<file path="src/rtl/plusarg_cfg_sequencer.sv">
// plusarg_cfg_sequencer
// Walks NUM_CFG 32-bit configuration words after reset and writes each one
// to a downstream register file over a valid/ready address/data bus, then
// raises done. A start pulse in DONE replays the whole sequence.
// Optional feature: define PLUSARG_CFG_SKIP_ZERO_EN to skip words equal to 0.
module plusarg_cfg_sequencer #(
    parameter int unsigned NUM_CFG     = 4,
    parameter int unsigned ADDR_W      = 8,
    parameter int unsigned BASE_ADDR   = 0,
    parameter int unsigned START_DELAY = 2
) (
    input  logic                  clock,
    input  logic                  reset_n,
    input  logic [NUM_CFG*32-1:0] cfg_values,
    input  logic                  start,
    output logic                  out_valid,
    input  logic                  out_ready,
    output logic [ADDR_W-1:0]     out_addr,
    output logic [31:0]           out_data,
    output logic                  done,
    output logic                  busy
);

    localparam int unsigned IDX_W = (NUM_CFG > 1) ? $clog2(NUM_CFG) : 1;
    localparam int unsigned CNT_W = (START_DELAY > 1) ? $clog2(START_DELAY) : 1;
    localparam logic [IDX_W-1:0] LAST_IDX = IDX_W'(NUM_CFG - 1);
    localparam logic [CNT_W-1:0] LAST_CNT = CNT_W'(START_DELAY - 1);

    typedef enum logic [1:0] {
        S_WAIT = 2'd0,
        S_LOAD = 2'd1,
        S_SEND = 2'd2,
        S_DONE = 2'd3
    } state_t;

    state_t             state, state_d;
    logic [CNT_W-1:0]   cnt, cnt_d;
    logic [IDX_W-1:0]   idx, idx_d;
    logic               valid_d, done_d, busy_d;
    logic [ADDR_W-1:0]  addr_d;
    logic [31:0]        data_d;
    logic [31:0]        word_c;
    logic               skip_c;

    // Word currently selected by the index.
    assign word_c = cfg_values[32*int'(idx) +: 32];

`ifdef PLUSARG_CFG_SKIP_ZERO_EN
    assign skip_c = (word_c == 32'd0);
`else
    assign skip_c = 1'b0;
`endif

    // State, counters and registered outputs.
    always_ff @(posedge clock or negedge reset_n) begin
        if (!reset_n) begin
            state     <= S_WAIT;
            cnt       <= '0;
            idx       <= '0;
            out_valid <= 1'b0;
            out_addr  <= '0;
            out_data  <= '0;
            done      <= 1'b0;
            busy      <= 1'b1;
        end else begin
            state     <= state_d;
            cnt       <= cnt_d;
            idx       <= idx_d;
            out_valid <= valid_d;
            out_addr  <= addr_d;
            out_data  <= data_d;
            done      <= done_d;
            busy      <= busy_d;
        end
    end

    // Next-state and next-output logic.
    always_comb begin
        state_d = state;
        cnt_d   = cnt;
        idx_d   = idx;
        valid_d = out_valid;
        addr_d  = out_addr;
        data_d  = out_data;
        done_d  = done;
        busy_d  = busy;

        case (state)
            S_WAIT: begin
                if (cnt == LAST_CNT) begin
                    state_d = S_LOAD;
                    cnt_d   = '0;
                    idx_d   = '0;
                end else begin
                    cnt_d = cnt + CNT_W'(1);
                end
            end
            S_LOAD: begin
                if (skip_c) begin
                    // Zero word: no bus write, one cycle per skipped word.
                    if (idx == LAST_IDX) begin
                        state_d = S_DONE;
                        done_d  = 1'b1;
                        busy_d  = 1'b0;
                    end else begin
                        idx_d = idx + IDX_W'(1);
                    end
                end else begin
                    data_d  = word_c;
                    addr_d  = ADDR_W'(BASE_ADDR + 32'(idx));
                    valid_d = 1'b1;
                    state_d = S_SEND;
                end
            end
            S_SEND: begin
                // out_valid is high throughout SEND, so ready alone completes it.
                if (out_ready) begin
                    valid_d = 1'b0;
                    if (idx == LAST_IDX) begin
                        state_d = S_DONE;
                        done_d  = 1'b1;
                        busy_d  = 1'b0;
                    end else begin
                        idx_d   = idx + IDX_W'(1);
                        state_d = S_LOAD;
                    end
                end
            end
            S_DONE: begin
                if (start) begin
                    state_d = S_WAIT;
                    cnt_d   = '0;
                    idx_d   = '0;
                    done_d  = 1'b0;
                    busy_d  = 1'b1;
                end
            end
            default: begin
                state_d = S_WAIT;
            end
        endcase
    end

endmodule

</file>
<file path="config.mk">
export PLATFORM = ihp-sg13g2
export DESIGN_NAME = plusarg_cfg_sequencer
export DESIGN_NICKNAME = d
export VERILOG_FILES = /design/src/rtl/plusarg_cfg_sequencer.sv
export SDC_FILE = /design/constraint.sdc
export NUM_CORES = 1
export LEC_CHECK = 0
export ABC_CLOCK_PERIOD_IN_PS = 1100
export BUFFER_PORTS_ARGS = -buffer_cell sg13g2_buf_2
export CELL_PAD_IN_SITES_DETAIL_PLACEMENT = 1
export CELL_PAD_IN_SITES_GLOBAL_PLACEMENT = 1
export CORE_AREA = 18 18 132 135
export CTS_BUF_LIST = sg13g2_buf_16
export DETAILED_ROUTE_END_ITERATION = 10
export DIE_AREA = 0 0 150 153
export HOLD_SLACK_MARGIN = 0.05
export PLACE_DENSITY_LB_ADDON = 0.1
export SYNTH_ARGS = -nofsm -noshare
export SYNTH_HDL_FRONTEND = slang
export SYNTH_SLANG_ARGS = --single-unit
</file>
<file path="constraint.sdc">
create_clock -name clock -period 1.1 [get_ports clock]
set_input_delay 0.11 -clock clock [delete_from_list [all_inputs] [get_ports clock]]
set_output_delay 0.11 -clock clock [all_outputs]
set_load 0.1 [all_outputs]
</file>
==> impl_metrics.toml, run 1 <==
[run]
maxCapViolCount = 0

[sta]
fin_crit_sh = 0.846
finalHoldViolCount = 0
post-route-min-period_ps = 930
worst_slew_pin_slew_ps = 239
setup_violations = 0
fin_worst_skew_ps = 2.07
max_slew_margin = 0.905
rsz0062_at_grt = "no"
timing.fmax_mhz = 1070
fin_ws_ps = 170
fin_tns_setup_ps = 0
drv_fanout = 0
drv_slew = 0

[placement]
hpwl_um = 10800
post-place-ws_ps = 143
globalplace.congestion = 0.584
io_buffers = 168

[cts]
cts_hold_buf = 0
tritoncts = "done"
clkTransAtPathRegs_ps = 20
cts_root_buffer = "buf_16"
cts_buffers = 9
cts_sinks = 42
cts_setup_buffers = 0
ctsResizeCount = 0
cts.path.max_buffers = 2
clk_latency_ps = 160
cts-htree-levels = 3

[route]
ant_nets = 0
vias = 1968
firstDrtPassIters = 4
routedWlPerCell_um = 34.8
totalWireLength_um = 12500
drt_iter0_drc = 64
via_per_inst = 5.47
drc_errors = 0

[yosys]
synthSimpleGateAreaFrac = 0.0284
synth_comb_area_leader = "multiplexers"
synth_cells = 161
ys_top_cells_by_area = "dfrbpq_1 (45%), mux4_1 (27%), mux2_1 (14%), buf_16 (3.0%), buf_8 (2.1%)"
postSynthAreaPerCell_um2 = 28.2
synthXorXnorAreaFrac = 0
synth_area_leader_cell = "dfrbpq_1"
synth.distinct_cells = 21
synthMuxAreaShare = 0.413
synth_seq_area_share = 0.454
ys_ff_latch = 42
synth_area_um2 = 4530
synth.top_cell.area_share = 0.454
synth_compound_area_frac = 0.0240
ys.warnings.count = 1

[global_route]
grt_pass1_vias = 2344
grt_max_degree = 9
gr-total-overflow = 0
grt_usage = 0.0737
grt_pass1_wl_um = 18300
antenna_found_initial = 0

[critical_path]
crit_slowest_cell = "dfrbpq_1"
critPathMaxStageDelay_ps = 200
crit_chain = "inv_2 -> nand2_1 -> buf_2 -> mux2_1"
cp.required_ps = 1140
path_buf_inv = 2
cp-start-kind = "register"
worstPathArrival_ps = 970
crit_path_max_fanout = 8
setup.worst_path.end_class = "register"
crit_family = "buffers and inverters"
path_class = "reg -> reg"

[final_layout]
nets = 488
fin_util = 0.505
mostFrequentLayoutCells = "buf_2 (176), dfrbpq_1 (42), mux2_1 (36)"
drive_above_1_share = 0.533
antennaDiodeCount = 0
area_delta_synth_final_pct = 43.8
fillers = 827
final_common_cell = "buf_2"
register_area_um2 = 2060
multi_input_area_um2 = 2110

[floorplanning]
start_util = 0.351
pin_count = 175
die_height_um = 153
rows = 30
coreArea_um2 = 12900
dieArea_um2 = 23000
die_w_um = 150
nWellTaps = 0

[power]
p_leak_nw = 423
vdd_drop_max_v = 0.0133
p_per_area_nw_per_um2 = 1670

[min_path]
holdCritPathClass = "in -> reg"

[outcome]
status = "finished clean"
==> area by class of cell <==
type	instances	share of cell area
clock inverter	6	0.00501
timing repair buffer	197	0.282
multi-input combinational	95	0.324
tie	6	0.00668
clock buffer	9	0.0626
inverter	5	0.00445
sequential	42	0.316
==> synth_stat cells (all sizes together) <==
cell / n
o21ai: 3
inv: 5
a21oi: 5
nor2: 2
dfrbpq: 42
buf: 18
tielo: 1
and3: 1
nand2: 9
nand2b: 1
a22oi: 2
mux2: 36
nor3: 2
a221oi: 1
mux4: 32
or2: 1
==> cells by family after synthesis <==
family,after synthesis
AND/OR/NAND/NOR,16
other,1
multiplexers,68
buffers and inverters,23
AO/OA/AOI/OAI,11
flip-flops,42
==> power breakdown <==
| group | internal [mW] | total, mW | switching [mW] |
|---|---|---|---|
| sequential | 3.15 | 3.41 | 0.264 |
| combinational | 2.30 | 5.75 | 3.45 |
| clock | 1.20 | 1.71 | 0.504 |
==> sequential cells by signal, indices dropped and copies added, names as in the netlist <==
signal     cells
done           1
state          2
busy           1
idx            2
out_valid      1
out_addr       2
out_data      32
cnt            1
==> per-stage QoR <==
step	cell area, um2	power, mW	hold slack [ps]	instances
finish	6520	10.9	117	360
global route	6520	11.3	109	360
CTS	6520	11.0	103	360
detailed placement	6080	9.25	281	345
global placement	6080	9.19	271	345
floorplan	4570	8.24	191	166
==> worst register-to-register path, delay by kind of cell, from the launching register on <==
family,cells,stage delay (ps)
DFF,1,200
muxes,1,150
and+or+nand+nor,1,190
buffers and inverters,2,260
==> final timing paths <==
check	end	from	cells past startpoint	slack (ps)
max	out_data[9]	state[1]	4	170
max in group asynchronous	out_data[13]	reset_n	2	600
min in group asynchronous	out_data[24]	reset_n	1	190
max reg2reg	out_data[9]	state[1]	4	170
min reg2reg	done	done	2	310
min	state[0]	start	2	120
==> metal layers <==
| layer | part of all wire | global-route usage | up-vias | wire length [um] |
|---|---|---|---|---|
| Metal1 | - | - | 1085 | - |
| Metal2 | 0.57 | 0.188 | 876 | 7140 |
| Metal3 | 0.43 | 0.114 | 7 | 5370 |
| Metal4 | 0.0031 | 0 | 0 | 39 |
| Metal5 | 0 | 0 | - | 0 |
Power figures use the tool's default switching activity.
==> run 2: changes to the inputs <==
--- a/config.mk
+++ b/config.mk
@@ -5,14 +5,14 @@
 export SDC_FILE = /design/constraint.sdc
 export NUM_CORES = 1
 export LEC_CHECK = 0
-export ABC_CLOCK_PERIOD_IN_PS = 1100
+export ABC_CLOCK_PERIOD_IN_PS = 800
 export BUFFER_PORTS_ARGS = -buffer_cell sg13g2_buf_2
 export CELL_PAD_IN_SITES_DETAIL_PLACEMENT = 1
 export CELL_PAD_IN_SITES_GLOBAL_PLACEMENT = 1
-export CORE_AREA = 18 18 132 135
+export CORE_AREA = 18 18 139 142
 export CTS_BUF_LIST = sg13g2_buf_16
 export DETAILED_ROUTE_END_ITERATION = 10
-export DIE_AREA = 0 0 150 153
+export DIE_AREA = 0 0 157 160
 export HOLD_SLACK_MARGIN = 0.05
 export PLACE_DENSITY_LB_ADDON = 0.1
 export SYNTH_ARGS = -nofsm -noshare
==> constraint.sdc (replaced) <==
create_clock -name clock -period 0.8 [get_ports clock]
set_input_delay 0.08 -clock clock [delete_from_list [all_inputs] [get_ports clock]]
set_output_delay 0.08 -clock clock [all_outputs]
set_load 0.1 [all_outputs]
==> run 2 against run 1 <==
Compared with the run above: the run now ends with setup timing unresolved; global-route usage shrank 0.66 points; worst hold slack lost 44 ps; clock-buffer cell count is the same; critical endpoint is now out_data[30]; register-to-register slack lost 230 ps; clock power grew 38%.
==> impl_metrics.toml, run 2 (same netlist as run 1, synthesis figures left out) <==
[sta]
timing.fmax_mhz = 1160
fin_crit_sh = 1.08
drv_fanout = 0
fin_hold_ws_ps = 73.0
drv_slew = 0
worst_slew_pin_slew_ps = 237
fin_tns_setup_ps = -970
setup_violations = 33
fin_ws_ps = -63.9
finalHoldViolCount = 0
fin_worst_skew_ps = 2.05
rsz0062_at_grt = "yes"
post-route-min-period_ps = 864
max_slew_margin = 0.905

[cts]
cts-htree-levels = 3
cts_hold_buf = 0
cts_root_buffer = "buf_16"
clkTransAtPathRegs_ps = 20
clk_latency_ps = 160
cts.path.max_buffers = 2
cts_sinks = 42
cts_buffers = 9
tritoncts = "done"

[outcome]
failed_checks = "setup timing"
status = "finished, violations left"

[power]
seqPwrFrac = 0.297
p_sw_mw = 6.01
p_per_area_nw_per_um2 = 2270
p_leak_nw = 510
clkPwrFrac = 0.149
combPwrFrac = 0.555
vdd_drop_max_v = 0.0628
swShare = 0.379
intPower_mw = 9.87

[critical_path]
crit_path_max_fanout = 7
path_buf_inv = 2
crit_slowest_cell = "mux4_1"
critPathMaxStageDelay_ps = 240
crit_family = "multiplexers"
path_class = "reg -> reg"
crit_chain = "buf_2 -> buf_16 -> mux4_1 -> mux2_1"
cp-start-kind = "register"
setup.worst_path.end_class = "register"
cp.required_ps = 840
worstPathArrival_ps = 910

[run]
maxCapViolCount = 0

[route]
routedWlPerCell_um = 33.7
firstDrtPassIters = 4
drt_iter0_drc = 60
via_per_inst = 5.50
vias = 2062
ant_nets = 0
drc_errors = 0
totalWireLength_um = 12700

[placement]
globalplace.congestion = 0.622
io_buffers = 168
post-place-ws_ps = -97.0
hpwl_um = 10800
placed_cells = 356

[global_route]
grt_usage = 0.0672
grt_pass1_wl_um = 18400
grt_max_degree = 9
gr-total-overflow = 0
grt_pass1_vias = 2457
antenna_found_initial = 0

[floorplanning]
die_height_um = 160
rows = 32
coreArea_um2 = 14600
pin_count = 175
start_util = 0.311
die_w_um = 157
dieArea_um2 = 25100
nWellTaps = 0

[final_layout]
mostFrequentLayoutCells = "buf_2 (174), dfrbpq_1 (39), mux2_1 (35)"
nets = 503
fillers = 926
drive_above_1_share = 0.571
final-instance-count-excl-fill = 375
largest_reg_flops = 32
area_delta_synth_final_pct = 54.4
final_common_cell = "buf_2"
largest-register = "out_data"
antennaDiodeCount = 0
fin_util = 0.480

[min_path]
holdCritPathClass = "in -> reg"
run 2: cell types whose count changed in the layout (fill, tap and decap cells not counted), moves of 2 or more:
cell	previous run	this run
buf_8	5	14
buf_16	9	14
a21oi_2	0	2
buf_4	1	3
a21oi_1	5	3
nand2_2	0	2
buf_2	176	174
dfrbpq_2	0	3
nand2_1	9	7
dfrbpq_1	42	39
run 2: per-layer routing:
layer	wire length, um	up-vias	track usage	share of wire
Metal1	-	1108	-	-
Metal2	6290	954	0.152	0.50
Metal3	6370	0	0.119	0.50
Metal4	0	0	0	0
Metal5	0	-	0	0
run 2: worst register-to-register path, stage delays in order, from the launching register on:
cell and delay (ps):
dfrbpq_2 200, buf_2 100, buf_16 90, mux4_1 240, mux2_1 120
run 2: power groups by stage:
stage,registers (mW),logic [mW],clock network [mW]
after floorplan,7.71,3.63,0
final,4.71,8.81,2.36
after CTS,4.78,8.38,2.40
after detailed placement,4.78,8.34,0
after global routing,4.82,9.20,2.50
after global placement,4.76,8.29,0
run 2: worst paths after layout:
path / from / end / slack (ps) / depth (start not counted)
setup / recovery: idx[0] / out_data[30] / -60 / 4
hold / removal: start / state[0] / 70 / 2
setup reg to reg: idx[0] / out_data[30] / -60 / 4
hold reg to reg: done / done / 290 / 2
max in group asynchronous: reset_n / idx[1] / 350 / 2
min in group asynchronous: reset_n / out_data[1] / 150 / 1
run 2: final cells by class:
class | instances | area, um2 | area share
flip-flops and latches | 42 | 2060 | 0.295
tie cells | 6 | 43.5 | 0.00622
clock buffers | 9 | 408 | 0.0583
multi-input cells | 95 | 2130 | 0.304
inverters | 5 | 29.0 | 0.00415
clock inverters | 6 | 32.7 | 0.00466
repair buffers | 212 | 2300 | 0.328
run 2: stage by stage:
| step | power (mW) | cell area [um2] |
|---|---|---|
| after global routing | 16.5 | 7000 |
| after global placement | 13.1 | 6340 |
| after CTS | 15.6 | 6790 |
| after detailed placement | 13.1 | 6340 |
| after floorplan | 11.3 | 4570 |
| final | 15.9 | 7000 |
run 2: repair_timing:
action                                  in CTS  in global routing
setup buffers                                0                  4
endpoints found under the setup margin      38                 38
gates resized for setup                      4                 16
pin swaps                                    0                  1
==> run 3: changes to the inputs <==
--- a/config.mk
+++ b/config.mk
@@ -5,14 +5,14 @@
 export SDC_FILE = /design/constraint.sdc
 export NUM_CORES = 1
 export LEC_CHECK = 0
-export ABC_CLOCK_PERIOD_IN_PS = 800
+export ABC_CLOCK_PERIOD_IN_PS = 1100
 export BUFFER_PORTS_ARGS = -buffer_cell sg13g2_buf_2
 export CELL_PAD_IN_SITES_DETAIL_PLACEMENT = 1
 export CELL_PAD_IN_SITES_GLOBAL_PLACEMENT = 1
-export CORE_AREA = 18 18 139 142
+export CORE_AREA = 18 18 129 132
 export CTS_BUF_LIST = sg13g2_buf_16
 export DETAILED_ROUTE_END_ITERATION = 10
-export DIE_AREA = 0 0 157 160
+export DIE_AREA = 0 0 147 150
 export HOLD_SLACK_MARGIN = 0.05
 export PLACE_DENSITY_LB_ADDON = 0.1
 export SYNTH_ARGS = -nofsm -noshare
==> constraint.sdc (replaced) <==
create_clock -name clock -period 1.1 [get_ports clock]
set_input_delay 0.22 -clock clock [delete_from_list [all_inputs] [get_ports clock]]
set_output_delay 0.22 -clock clock [all_outputs]
set_load 0.1 [all_outputs]
==> run 3 against run 2 <==
Compared with the run above: the flow now finishes without violations; clock power fell by 28%; register-to-register slack improved by 190 ps; global-route usage is 0.81 points higher; critical path type unchanged; critical endpoint is now out_data[18]; largest cell class is now multi-input gates.
==> impl_metrics.toml, run 3 (same netlist as run 1, synthesis figures left out) <==
[route]
totalWireLength_um = 12300
ant_nets = 0
via_per_inst = 5.56
vias = 2006
firstDrtPassIters = 4
routedWlPerCell_um = 34.0
drc_errors = 0
drt_iter0_drc = 62

[cts]
clkTransAtPathRegs_ps = 20
cts_hold_buf = 0
tritoncts = "done"
cts_sinks = 42
cts_setup_buffers = 0
ctsResizeCount = 0
cts-htree-levels = 3
cts.path.max_buffers = 2
clk_latency_ps = 160
cts_root_buffer = "buf_16"
cts_buffers = 9

[sta]
fin_hold_ws_ps = 233
setup_violations = 0
worst_slew_pin_slew_ps = 315
max_slew_margin = 0.874
timing.fmax_mhz = 1020
fin_worst_skew_ps = 1.40
post-route-min-period_ps = 977
fin_crit_sh = 0.888
rsz0062_at_grt = "no"
fin_tns_setup_ps = 0
finalHoldViolCount = 0
drv_fanout = 0
drv_slew = 0

[global_route]
grt_pass1_vias = 2385
antenna_found_initial = 0
grt_max_degree = 9
grt_pass1_wl_um = 17800
gr-total-overflow = 0
grt_usage = 0.0753

[power]
combPwrFrac = 0.533
clkPwrFrac = 0.156
swShare = 0.388
vdd_drop_max_v = 0.00983
p_sw_mw = 4.23
intPower_mw = 6.67
p_total_mw = 10.9
seqPwrFrac = 0.311
p_per_area_nw_per_um2 = 1660
p_leak_nw = 371

[floorplanning]
nWellTaps = 0
coreArea_um2 = 12100
die_w_um = 147
pin_count = 175
die_height_um = 150
start_util = 0.375
dieArea_um2 = 22100
rows = 29

[critical_path]
r2r-start = "idx[0]"
path_class = "reg -> reg"
setup.worst_path.end_class = "register"
reg2reg_slack_ps = 120
r2r-end = "out_data[18]"
worstPathArrival_ps = 1020
crit_path_max_fanout = 8
rr_worst_depth = 4
cp.required_ps = 1140
cp-start-kind = "register"

[final_layout]
mostFrequentLayoutCells = "buf_2 (172), dfrbpq_1 (42), mux2_1 (36)"
area_delta_synth_final_pct = 44.5
final-instance-count-excl-fill = 361
antennaDiodeCount = 0
largest-register = "out_data"
drive_above_1_share = 0.529
fin_util = 0.541
nets = 489
fillers = 761
final_common_cell = "buf_2"
largest_reg_flops = 32

[run]
maxCapViolCount = 0

[min_path]
min_from = "start"
min_to = "state[0]"
holdCritPathClass = "in -> reg"
hold-path-cell-count = 2

[placement]
placed_cells = 346
io_buffers = 168
globalplace.congestion = 0.584
hpwl_um = 10700

[outcome]
status = "finished clean"
run 3: worst max path at each step:
stage	endpoint	from	slack [ps]	cells after the start
after floorplan	out_data[0]	idx[0]	250	4
after global placement	out_data[30]	state[1]	150	4
after detailed placement	out_data[18]	idx[0]	100	4
after CTS	out_data[30]	state[1]	110	4
after global routing	out_data[18]	state[1]	40	4
final	out_data[18]	idx[0]	120	4
run 3: power groups by stage:
stage | Sequential [mW] | Combinational (mW) | Clock, mW
floorplan | 5.60 | 2.64 | 0
global placement | 3.41 | 5.81 | 0
detailed placement | 3.42 | 5.85 | 0
CTS | 3.41 | 5.86 | 1.72
global route | 3.47 | 6.08 | 1.80
finish | 3.40 | 5.81 | 1.70
run 3: final cells by class:
cell class | instances | area (um2) | share of cell area
Clock buffer | 9 | 408 | 0.0623
Clock inverter | 6 | 32.7 | 0.00499
Timing Repair Buffer | 198 | 1870 | 0.285
Multi-Input combinational cell | 95 | 2110 | 0.322
Sequential cell | 42 | 2060 | 0.314
Inverter | 5 | 29.0 | 0.00443
Tie cell | 6 | 43.5 | 0.00665
run 3: per-stage QoR:
stage	setup slack, ps	instance area, um2
after global placement	151	6110
after detailed placement	105	6110
after CTS	107	6550
after floorplan	247	4570
after global routing	43.0	6550
final	123	6550
run 3: routing by layer:
layer	wire [um]	track usage
Metal5	0	0
Metal4	72	0
Metal3	5490	0.120
Metal2	6710	0.190
run 3: critical path, cell delays in order (launching register included):
cell and delay [ps]:
dfrbpq_1 210, buf_8 110, buf_1 150, mux4_1 270
mux2_1 120
